## src/rtl/jacaranda_wb_loader.sv

```systemverilog
// rtl/jacaranda_wb_loader.sv - Wishbone loader that streams bytes into jacaranda-8 instruction memory
module jacaranda_wb_loader #(
    parameter logic [31:0] BASE_ADDR = 32'h3000_0000,
    parameter int          IMEM_AW   = 8
) (
    input  logic               clock,
    input  logic               resetb,
    input  logic               wbs_cyc_i,
    input  logic               wbs_stb_i,
    input  logic               wbs_we_i,
    input  logic [3:0]         wbs_sel_i,
    input  logic [31:0]        wbs_adr_i,
    input  logic [31:0]        wbs_dat_i,
    output logic               wbs_ack_o,
    output logic [31:0]        wbs_dat_o,
    output logic               imem_we,
    output logic [IMEM_AW-1:0] imem_addr,
    output logic [7:0]         imem_wdata,
    output logic               cpu_rst_n
);

    typedef enum logic {
        S_IDLE,
        S_ACK
    } state_t;

    localparam logic [IMEM_AW:0]   CNT_MAX  = {1'b1, {IMEM_AW{1'b0}}};
    localparam logic [IMEM_AW:0]   CNT_ONE  = {{IMEM_AW{1'b0}}, 1'b1};
    localparam logic [IMEM_AW-1:0] ADDR_ONE = {{(IMEM_AW-1){1'b0}}, 1'b1};

    localparam logic [1:0] REG_CTRL   = 2'd0;
    localparam logic [1:0] REG_ADDR   = 2'd1;
    localparam logic [1:0] REG_DATA   = 2'd2;
    localparam logic [1:0] REG_STATUS = 2'd3;

    state_t             state;
    logic               run;
    logic [IMEM_AW-1:0] addr;
    logic [IMEM_AW:0]   count;
    logic [7:0]         sum;
    logic               err;

    logic               hit;
    logic [1:0]         reg_sel;
    logic [31:0]        rd_data;
    logic               unused_bits;

    assign hit     = wbs_cyc_i && wbs_stb_i && (wbs_adr_i[31:4] == BASE_ADDR[31:4]);
    assign reg_sel = wbs_adr_i[3:2];

    // Only byte lane 0 and the word-aligned address bits carry meaning.
    assign unused_bits = ^{wbs_sel_i, wbs_adr_i[1:0], wbs_dat_i};

    always_comb begin
        rd_data = '0;
        case (reg_sel)
            REG_CTRL:   rd_data[0] = run;
            REG_ADDR:   rd_data[IMEM_AW-1:0] = addr;
            REG_STATUS: begin
                rd_data[IMEM_AW:0] = count;
                rd_data[23:16]     = sum;
                rd_data[31]        = err;
            end
            default:    rd_data = '0;
        endcase
    end

    always_ff @(posedge clock or negedge resetb) begin
        if (!resetb) begin
            state      <= S_IDLE;
            run        <= 1'b0;
            addr       <= '0;
            count      <= '0;
            sum        <= '0;
            err        <= 1'b0;
            wbs_ack_o  <= 1'b0;
            wbs_dat_o  <= '0;
            imem_we    <= 1'b0;
            imem_addr  <= '0;
            imem_wdata <= '0;
            cpu_rst_n  <= 1'b0;
        end else begin
            wbs_ack_o <= 1'b0;
            wbs_dat_o <= '0;
            imem_we   <= 1'b0;
            cpu_rst_n <= run;
            case (state)
                S_IDLE: begin
                    if (hit) begin
                        state     <= S_ACK;
                        wbs_ack_o <= 1'b1;
                        if (!wbs_we_i) begin
                            wbs_dat_o <= rd_data;
                        end else begin
                            case (reg_sel)
                                REG_CTRL: begin
                                    run <= wbs_dat_i[0];
                                    if (wbs_dat_i[1]) begin
                                        addr  <= '0;
                                        count <= '0;
                                        sum   <= '0;
                                        err   <= 1'b0;
                                    end
                                end
                                REG_ADDR: addr <= wbs_dat_i[IMEM_AW-1:0];
                                REG_DATA: begin
                                    if (wbs_sel_i[0]) begin
                                        // Loading into a running core would corrupt it; flag instead.
                                        if (run) begin
                                            err <= 1'b1;
                                        end else begin
                                            imem_we    <= 1'b1;
                                            imem_addr  <= addr;
                                            imem_wdata <= wbs_dat_i[7:0];
                                            addr       <= addr + ADDR_ONE;
                                            sum        <= sum + wbs_dat_i[7:0];
                                            if (count != CNT_MAX) begin
                                                count <= count + CNT_ONE;
                                            end
                                        end
                                    end
                                end
                                default: ;
                            endcase
                        end
                    end
                end
                S_ACK:   state <= S_IDLE;
                default: state <= S_IDLE;
            endcase
        end
    end

endmodule

```

## config.mk

```make
export PLATFORM = asap7
export DESIGN_NAME = jacaranda_wb_loader
export DESIGN_NICKNAME = d
export VERILOG_FILES = /design/src/rtl/jacaranda_wb_loader.sv
export SDC_FILE = /design/constraint.sdc
export NUM_CORES = 1
export LEC_CHECK = 0
export ABC_AREA = 1
export CORE_MARGIN = 2
export CORE_UTILIZATION = 48
export CORNER = WC
export DETAILED_ROUTE_END_ITERATION = 8
export DONT_BUFFER_PORTS = 1
export PLACE_DENSITY = 0.64
export SLEW_MARGIN = 30
export SYNTH_ARGS = -nofsm -noshare
export SYNTH_HDL_FRONTEND = slang
export SYNTH_SLANG_ARGS = --single-unit
```

## constraint.sdc

```tcl
# times in ps, capacitances in fF
create_clock -name clock -period 1204 [get_ports clock]
set_input_delay 240.8 -clock clock [delete_from_list [all_inputs] [get_ports clock]]
set_output_delay 240.8 -clock clock [all_outputs]
set_load 3 [all_outputs]
```

==> results of run 1 <==
[power by group through the flow]
stage / Clock (mW) / Sequential, mW / Combinational (mW)
after global placement: 0 / 0.0347 / 0.00768
after floorplan: 0 / 0.0347 / 0.00818
after global routing: 0.0354 / 0.0337 / 0.00836
after CTS: 0.0337 / 0.0337 / 0.00778
after detailed placement: 0 / 0.0347 / 0.00776
final: 0.0331 / 0.0337 / 0.00785
[layout make-up]
type                       instances  area [sq um]  share of cell area
tap                               82         2.391             0.03609
multi-input combinational        291         29.85              0.4505
sequential                        64         24.26              0.3662
tie                               78         3.412             0.05150
clock buffer                      14         1.516             0.02289
timing repair buffer               4        0.4228            0.006382
inverter                          96         4.403             0.06646
[flip-flops by register name (all words and copies together), names as in the netlist]
register,cells
wbs_dat_o,18
count,9
addr,8
imem_addr,8
imem_wdata,8
sum,8
cpu_rst_n,1
err,1
imem_we,1
run,1
state,1
[placed cells by master, fill, tap and decap left out, types with 2 or more instances in the layout]
master and n:
AO21x2 9, OAI21x1 20, INVx2 2, AO32x1 4, NAND2x1 59, INVx1 90, XNOR2x2 4, OA21x2 10
NAND3x1 13, BUFx2 4, AND3x1 31, NOR3x1 4, BUFx4 9, DFFASRHQNx1 64, NOR2x1 61, XOR2x2 4
OR3x1 4, OAI22x1 5, TIELOx1 14, INVx3 2, NAND2x2 3, AOI21x1 2, NOR2x2 3, OR4x1 2
AO22x1 10, TIEHIx1 64, AO21x1 23, AND2x2 11
[per-layer routing]
metal | global-route usage | wire length (um) | share of wire
M2 | 0.1440 | 469 | 0.38
M3 | 0.1232 | 554 | 0.45
M4 | 0.01879 | 93 | 0.075
M5 | 0.03691 | 118 | 0.095
M6 | 0 | 0 | 0
M7 | 0 | 0 | 0
[path summary, 6_finish.rpt]
check	from	to	slack, ps	cells past startpoint
setup reg to reg	state	imem_addr[0]	683	9
max in group asynchronous	resetb	err	1057	0
setup / recovery	wbs_adr_i[8]	imem_addr[0]	627	9
hold / removal	sum[1]	sum[1]	90	1
min in group asynchronous	resetb	wbs_dat_o[20]	115	0
hold reg to reg	sum[1]	sum[1]	90	1
[cell families (layout without fill, tap and decap cells)]
kind of cell / after synthesis / count (layout) / synth area share
buf+inv: 123 / 114 / 0.1135
flops: 64 / 64 / 0.3969
compound gates: 85 / 85 / 0.1534
xor+xnor: 8 / 8 / 0.02099
other cells: 2 / 78 / 0.001431
simple gates: 196 / 196 / 0.3084
fa+ha+maj: 2 / 2 / 0.005485
==> results_dict.tcl, run 1 <==
set metrics [dict create \
    power_per_cell_area_nw_per_um2 1127 \
    hold_viol 0 \
    grt_pass1_vias 3781 \
    dieHeight_um 15.29 \
    cts_resized 0 \
    grt_setup_unrepaired "false" \
    power.switching_mw 0.02076 \
    boundaryPins 124 \
    timing.final.crit_share 0.4789 \
    synth_area_leader_cell "DFFASRHQNx1" \
    vias 4071 \
    synth.most_common_cell "INVx1" \
    power_frac_comb 0.105 \
    gr-total-overflow 0 \
    yosysWarnings 1 \
    cpMaxStageDelayCell "BUFx2" \
    post-route-util 0.5328 \
    post-cts-setup-buffer-count 0 \
    end_kind "register" \
    place_congestion 0.5667 \
    clock_latency_ps 89 \
    crit_required_ps 1263 \
    nFillCells 714 \
    grt_pass1_wl_um 1940 \
    start_util 0.4917 \
    avgRoutedWirePerCell_um 1.965 \
    p_int_mw 0.05330 \
    tightest_slew_ps 214.6 \
    synth_top_area_frac 0.3969 \
    place_ws_ps 532.0 \
    nets 618 \
    power_mw 0.07469 \
    drive_gt1_frac 0.1316 \
    crit_path_max_fanout 21 \
    finalWirelength_um 1236 \
    clock_sinks 64 \
    maxCapViolCount 0 \
    antenna_cells 0 \
    cp_top_family "simple AND/OR/NAND/NOR gates" \
    rows 41 \
    detail-route-antenna-nets 0 \
    cp_common_cell "NOR2x1" \
    clk_pin_slew_ps 30 \
    startpoint_type "input pin" \
    synthArstFlopShare 1.000 \
    synthCells 480 \
    synth-seq-cells 64 \
    final_area_sq_um 66.25 \
    ys_types 41 \
    setup_viol 0 \
    holdCritPathClass "reg2reg" \
    power.leakage_nw 621.0 \
    layout_setup_ws_ps 627.5 \
    instances_no_fill 629 \
    fin_skew_ps 5.185 \
    synth_top_flop_cell "DFFASRHQNx1" \
    cts_buffer_depth 2 \
    design.core.area_sq_um 124.3 \
    grt_usage 0.06544 \
    vias_per_cell 6.472 \
    worstPathArrival_ps 636 \
    area_delta_synth_final_pct 8.371 \
    drt_iter0_markers 88 \
    p_sw_frac 0.2780 \
    fin_tns_setup_ps 0 \
    critPathKind "in2reg" \
    drc 0 \
    grt_start_max_net_pins 65 \
    p_seq_frac 0.452 \
    hold_buffers 0 \
    dpl-instance-area_sq_um 64.74 \
    dp_hpwl_um 960.6 \
    dieArea_sq_um 233.6 \
    cts_tree "built" \
    pwr-share-clk 0.443 \
    synth.avg_cell_area_sq_um 0.1274 \
    yosysSeqAreaShare 0.3969 \
    synth_commonest_cells "INVx1 (90), DFFASRHQNx1 (64), NOR2x1 (61)" \
    fmax_ghz 1.735 \
    slew_violations 0 \
    irDropWorstVdd_mv 0.7216 \
    period_minus_slack_ps 576.5 \
    hold_slack_ps 89.91 \
    port-buffer-count 0 \
    synth_area_sq_um 61.13 \
    die_x_um 15.29 \
    status "finished, final reports clean" \
    path_cells "OR2x2 -> NOR2x1 -> NAND2x1 -> NOR2x1 -> AND3x2 -> INVx2 -> NOR2x2 -> BUFx2 -> AO21x2" \
    dr.pass1.iters 4 \
    path_buf_inv 2 \
    dp_cells 615 \
    cts_buffers 9 \
    cts-root-buf "BUFx4" \
    relSlewSlack 0.3295 \
    critical-path-max-stage-delay_ps 110 \
    synth.area.top_cells "DFFASRHQNx1 (40%), NOR2x1 (8.7%), NAND2x1 (8.4%)" \
    cts_max_level 3 \
]
Power figures use the tool's default switching activity.
==> run 2, diff against run 1 <==
--- a/config.mk
+++ b/config.mk
@@ -11,7 +11,7 @@
 export CORNER = WC
 export DETAILED_ROUTE_END_ITERATION = 8
 export DONT_BUFFER_PORTS = 1
-export PLACE_DENSITY = 0.64
+export PLACE_DENSITY = 0.67
 export SLEW_MARGIN = 30
 export SYNTH_ARGS = -nofsm -noshare
 export SYNTH_HDL_FRONTEND = slang
==> constraint.sdc (replaced) <==
# times in ps, capacitances in fF
create_clock -name clock -period 480 [get_ports clock]
set_input_delay 96 -clock clock [delete_from_list [all_inputs] [get_ports clock]]
set_output_delay 96 -clock clock [all_outputs]
set_load 3 [all_outputs]
==> results_dict.tcl, run 2 (same netlist as run 1, synthesis figures left out) <==
set metrics [dict create \
    power_per_cell_area_nw_per_um2 3021 \
    end_kind "register" \
    slew_violations 0 \
    crit_required_ps 546 \
    dieArea_sq_um 233.6 \
    irDropWorstVdd_mv 2.651 \
    dp_hpwl_um 951.4 \
    die_x_um 15.29 \
    cts_buffers 9 \
    port-buffer-count 0 \
    grt_pass1_wl_um 1908 \
    antenna_cells 0 \
    cts_buffer_depth 2 \
    instances_no_fill 634 \
    grt_pass1_vias 3832 \
    dieHeight_um 15.29 \
    period_minus_slack_ps 445.9 \
    clock_latency_ps 90 \
    place_ws_ps 37.83 \
    avgRoutedWirePerCell_um 1.954 \
    startpoint_type "register" \
    cts-root-buf "BUFx4" \
    grt_usage 0.06426 \
    worstPathArrival_ps 511 \
    post-cts-setup-buffer-count 0 \
    largest_reg_flops 18 \
    setup_viol 0 \
    cts_max_level 3 \
    area_delta_synth_final_pct 9.468 \
    grt_start_max_net_pins 65 \
    boundaryPins 124 \
    place_congestion 0.5546 \
    fmax_ghz 2.243 \
    mostFrequentLayoutCell "INVx1" \
    start_util 0.4917 \
    vias 4050 \
    drt_iter0_markers 129 \
    fin_skew_ps 6.476 \
    hold_buffers 1 \
    detail-route-antenna-nets 0 \
    dr.pass1.iters 4 \
    crit_path_max_fanout 8 \
    drive_gt1_frac 0.1395 \
    gr-total-overflow 0 \
    tightest_slew_ps 171.0 \
    vias_per_cell 6.388 \
    r2r_start "state" \
    layout_common_cells "INVx1 (90), DFFASRHQNx1 (64), TIEHIx1 (64), NOR2x1 (61), NAND2x1 (59)" \
    critPathKind "reg2reg" \
    min-delay-start "wbs_dat_i[0]" \
    clk_pin_slew_ps 32 \
    cts_tree "built" \
    fin_tns_setup_ps 0 \
    largestRegisters "wbs_dat_o: 18 flops, count: 9 flops" \
    dp_cells 618 \
    clock_sinks 64 \
    nFillCells 660 \
    wl_m3_um 556 \
    holdCritPathClass "in2reg" \
    drc 0 \
    largest_register "wbs_dat_o" \
    rows 41 \
    relSlewSlack 0.4657 \
    timing.final.crit_share 0.9289 \
    status "finished, final reports clean" \
    maxCapViolCount 0 \
    design.core.area_sq_um 124.3 \
    wl_m2_um 451 \
    dr_wl_m4_um 97 \
    seqCellArea_sq_um 24.26 \
    finalWirelength_um 1239 \
    nets 622 \
    hold_viol 0 \
    layout_setup_ws_ps 34.13 \
    critPathLaunch "state" \
    power.leakage_nw 632.9 \
    multi_input_area_sq_um 29.85 \
    grt_setup_unrepaired "false" \
]
==> run 2: layer usage <==
metal  global-route usage  part of all wire
M5                0.03973              0.11
M7                      0                 0
M3                 0.1223              0.45
M4                0.01827             0.078
M2                 0.1371              0.36
M6                      0                 0
==> run 2: through the flow <==
step	power [mW]	instance area (sq um)	utilization	hold WS, ps
finish	0.2022	66.92	0.5382	7.873
global route	0.2093	66.92	0.5382	0.6535
CTS	0.2032	66.92	0.5382	5.508
detailed placement	0.1056	64.91	0.5220	71.09
global placement	0.1054	64.91	0.5220	70.88
floorplan	0.1065	64.46	-	67.75
==> run 2: path summary, 6_finish.rpt <==
path                       cells past startpoint  slack [ps]            end
max                                           11          34       count[3]
min                                            1           8            run
max reg2reg                                   11          34       count[3]
min reg2reg                                    1          90         sum[7]
max in group asynchronous                      1         409  wbs_dat_o[31]
min in group asynchronous                      1          11  wbs_dat_o[19]
==> run 2: final cells by class <==
cell class | instances | share of cell area
clock buffers | 14 | 0.02614
clock inverters | 1 | 0.001307
inverters | 96 | 0.06580
multi-input cells | 291 | 0.4460
flip-flops and latches | 64 | 0.3625
well taps | 82 | 0.03573
tie cells | 78 | 0.05098
repair buffers | 8 | 0.01155
==> run 2: critical path, cell delays in order (launching register included) <==
cell	delay (ps)
DFFASRHQNx1	113
INVx3	20
NOR2x1	18
NAND2x1	18
NOR2x1	18
NAND2x1	21
NOR2x1	24
NAND3x1	41
NOR2x1	38
NAND2x2	50
OAI21x1	32
NAND2x2	24
==> run 2: power breakdown <==
part	switching, mW	internal [mW]
sequential	0.000000000822	0.0842
clock	0.0429	0.0532
combinational	0.0147	0.00662
==> run 3, diff against run 2 <==
--- a/config.mk
+++ b/config.mk
@@ -5,13 +5,13 @@
 export SDC_FILE = /design/constraint.sdc
 export NUM_CORES = 1
 export LEC_CHECK = 0
-export ABC_AREA = 1
-export CORE_MARGIN = 2
+export ABC_AREA = 0
 export CORE_UTILIZATION = 48
 export CORNER = WC
 export DETAILED_ROUTE_END_ITERATION = 8
 export DONT_BUFFER_PORTS = 1
 export PLACE_DENSITY = 0.67
+export RECOVER_POWER = 25
 export SLEW_MARGIN = 30
 export SYNTH_ARGS = -nofsm -noshare
 export SYNTH_HDL_FRONTEND = slang
==> results_dict.tcl, run 3 <==
set metrics [dict create \
    antenna_cells 0 \
    vias_per_cell 6.630 \
    min-delay-start "wbs_dat_i[1]" \
    largestRegisters "wbs_dat_o: 18 flops, count: 9 flops" \
    cts_max_level 3 \
    synth_area_leader_cell "DFFASRHQNx1" \
    power_mw 0.1818 \
    seqCellArea_sq_um 24.26 \
    synth_area_sq_um 54.06 \
    wl_m2_um 416 \
    clock_sinks 64 \
    rows 39 \
    layout_common_cells "INVx1 (77), DFFASRHQNx1 (64), TIEHIx1 (64), BUFx2 (37), OR3x1 (24)" \
    holdCritPathClass "in2reg" \
    synthCells 402 \
    critical-path-max-stage-delay_ps 90 \
    instances_no_fill 573 \
    drt_iter0_markers 109 \
    r2r_cells 8 \
    cp_top_family "simple AND/OR/NAND/NOR gates" \
    path_buf_inv 2 \
    finalWirelength_um 1095 \
    grt_setup_unrepaired "true" \
    dpl-instance-area_sq_um 59.34 \
    worstReg2RegEnd "sum[7]" \
    grt_pass1_vias 3610 \
    crit_cells 8 \
    dp_cells 552 \
    hold_end "sum[1]" \
    synth_top_area_frac 0.4488 \
    design.core.area_sq_um 111.5 \
    detail-route-antenna-nets 0 \
    grt_usage 0.08473 \
    drc 0 \
    final_area_sq_um 61.50 \
    port-buffer-count 0 \
    largest_reg_flops 18 \
    synthArstFlopShare 1.000 \
    whs_path_depth 2 \
    boundaryPins 124 \
    wl_m3_um 512 \
    crit_required_ps 548 \
    p_seq_frac 0.420 \
    ys_types 41 \
    relSlewSlack -0.3344 \
    grt_start_max_net_pins 65 \
    p_int_mw 0.1237 \
    synth.area.top_cells "DFFASRHQNx1 (45%), INVx1 (6.2%), BUFx2 (4.0%)" \
    reg2reg_slack_ps -3 \
    status "finished with violations" \
    avgRoutedWirePerCell_um 1.911 \
    clk_pin_slew_ps 52 \
    area_delta_synth_final_pct 13.75 \
    hold_viol 0 \
    yosysWarnings 1 \
    power_frac_comb 0.103 \
    place_congestion 0.5850 \
    timing.final.crit_share 1.006 \
    largest_register "wbs_dat_o" \
    tightest_slew_ps 427.0 \
    path_cells "INVx1 -> OR5x1 -> OR3x1 -> OR4x2 -> OR2x6 -> INVx8 -> AND4x1 -> OR3x2" \
    dieArea_sq_um 159.1 \
    startpoint_type "register" \
    fin_skew_ps 8.811 \
    dr.pass1.iters 3 \
    vias 3799 \
    end_kind "register" \
    synth.most_common_cell "INVx1" \
    setup_viol 2 \
    fin_tns_setup_ps -2.805 \
    die_x_um 12.61 \
    layout_setup_ws_ps -2.784 \
    cpMaxStageDelayCell "DFFASRHQNx1" \
    nets 564 \
    power_per_cell_area_nw_per_um2 2956 \
    dp_hpwl_um 827.3 \
    r2r_start "state" \
    period_minus_slack_ps 482.8 \
    power.switching_mw 0.05738 \
    multi_input_area_sq_um 23.17 \
    worstPathArrival_ps 550 \
    dieHeight_um 12.61 \
    yosysSeqAreaShare 0.4488 \
    gr-total-overflow 0 \
    fmax_ghz 2.071 \
    synth_commonest_cells "INVx1 (77), DFFASRHQNx1 (64), BUFx2 (30)" \
    crit_path_max_fanout 7 \
    cts_buffers 9 \
    mostFrequentLayoutCell "INVx1" \
    slew_violations 65 \
    p_sw_frac 0.3157 \
    cts_tree "built" \
    violations "max-slew violations, negative setup slack" \
    grt_pass1_wl_um 1746 \
    drive_gt1_frac 0.2687 \
    critPathKind "reg2reg" \
    irDropWorstVdd_mv 1.393 \
    clock_latency_ps 95 \
    nFillCells 633 \
    maxCapViolCount 0 \
    power.leakage_nw 659.5 \
    start_util 0.4851 \
    dr_wl_m4_um 106 \
    synth.avg_cell_area_sq_um 0.1345 \
    synth_top_flop_cell "DFFASRHQNx1" \
    pwr-share-clk 0.477 \
    cts_buffer_depth 2 \
    synth-seq-cells 64 \
    cts-root-buf "BUFx2" \
]
==> run 3: cell types whose count changed in the layout (fill, tap and decap cells not counted), moves of 12 or more <==
cell and change:
NAND2x1 -41, INVx1 -13, BUFx2 +31, OR3x1 +20, NAND3x1 -13, OA211x2 +12, NOR2x1 -41, AND3x1 -25
==> run 3: repair_timing <==
item,4_1_cts,5_1_grt
setup buffers,0,1
endpoints found under the hold margin,65,1
hold buffers,2,1
endpoints found under the setup margin,0,18
==> run 3: final cells by class <==
type,instances,area share
Clock buffer,13,0.02300
Clock inverter,3,0.004030
Inverter,79,0.05808
Multi-Input combinational cell,222,0.3767
Sequential cell,64,0.3945
Tap cell,78,0.03698
Tie cell,78,0.05548
Timing Repair Buffer,35,0.04979
Timing Repair inverter,1,0.001422
==> run 3: layer usage <==
layer | global-route usage | part of all wire | vias to the layer above
M1 | - | - | 1405
M2 | 0.1952 | 0.38 | 2084
M3 | 0.1617 | 0.47 | 250
M4 | 0.02368 | 0.097 | 60
M5 | 0.03823 | 0.055 | 0
M6 | 0 | 0 | 0
M7 | 0 | 0 | -
==> run 3: worst max-delay path by stage <==
stage               endpoint     startpoint
floorplan             sum[4]  wbs_adr_i[31]
global placement      sum[7]  wbs_adr_i[31]
detailed placement    sum[7]  wbs_adr_i[31]
CTS                   sum[7]          state
global route          sum[7]          state
finish                sum[7]          state
==> run 3: cell families after synthesis <==
logic type | synth area share
AO/OA/AOI/OAI | 0.2082
XOR/XNOR | 0.01780
adder cells (fa/ha/maj) | 0.01106
buffers and inverters | 0.1222
flip-flops | 0.4488
other | 0.001618
AND/OR/NAND/NOR | 0.1904
==> run 3: power by group through the flow <==
stage / clock network, mW / registers, mW / logic, mW
after floorplan: 0 / 0.0791 / 0.0173
after CTS: 0.0875 / 0.0763 / 0.0185
after global placement: 0 / 0.0790 / 0.0156
final: 0.0867 / 0.0764 / 0.0187
after global routing: 0.0922 / 0.0764 / 0.0199
after detailed placement: 0 / 0.0790 / 0.0157
==> run 3: through the flow <==
stage	worst slack, ps	utilization	hold WS [ps]
2_1_floorplan	-76.87	-	67.75
3_3_place_gp	-65.77	0.5324	69.72
3_5_place_dp	-68.71	0.5324	69.41
4_1_cts	1.878	0.5496	5.595
5_1_grt	-12.60	0.5518	2.846
6_report	-2.784	0.5518	11.60
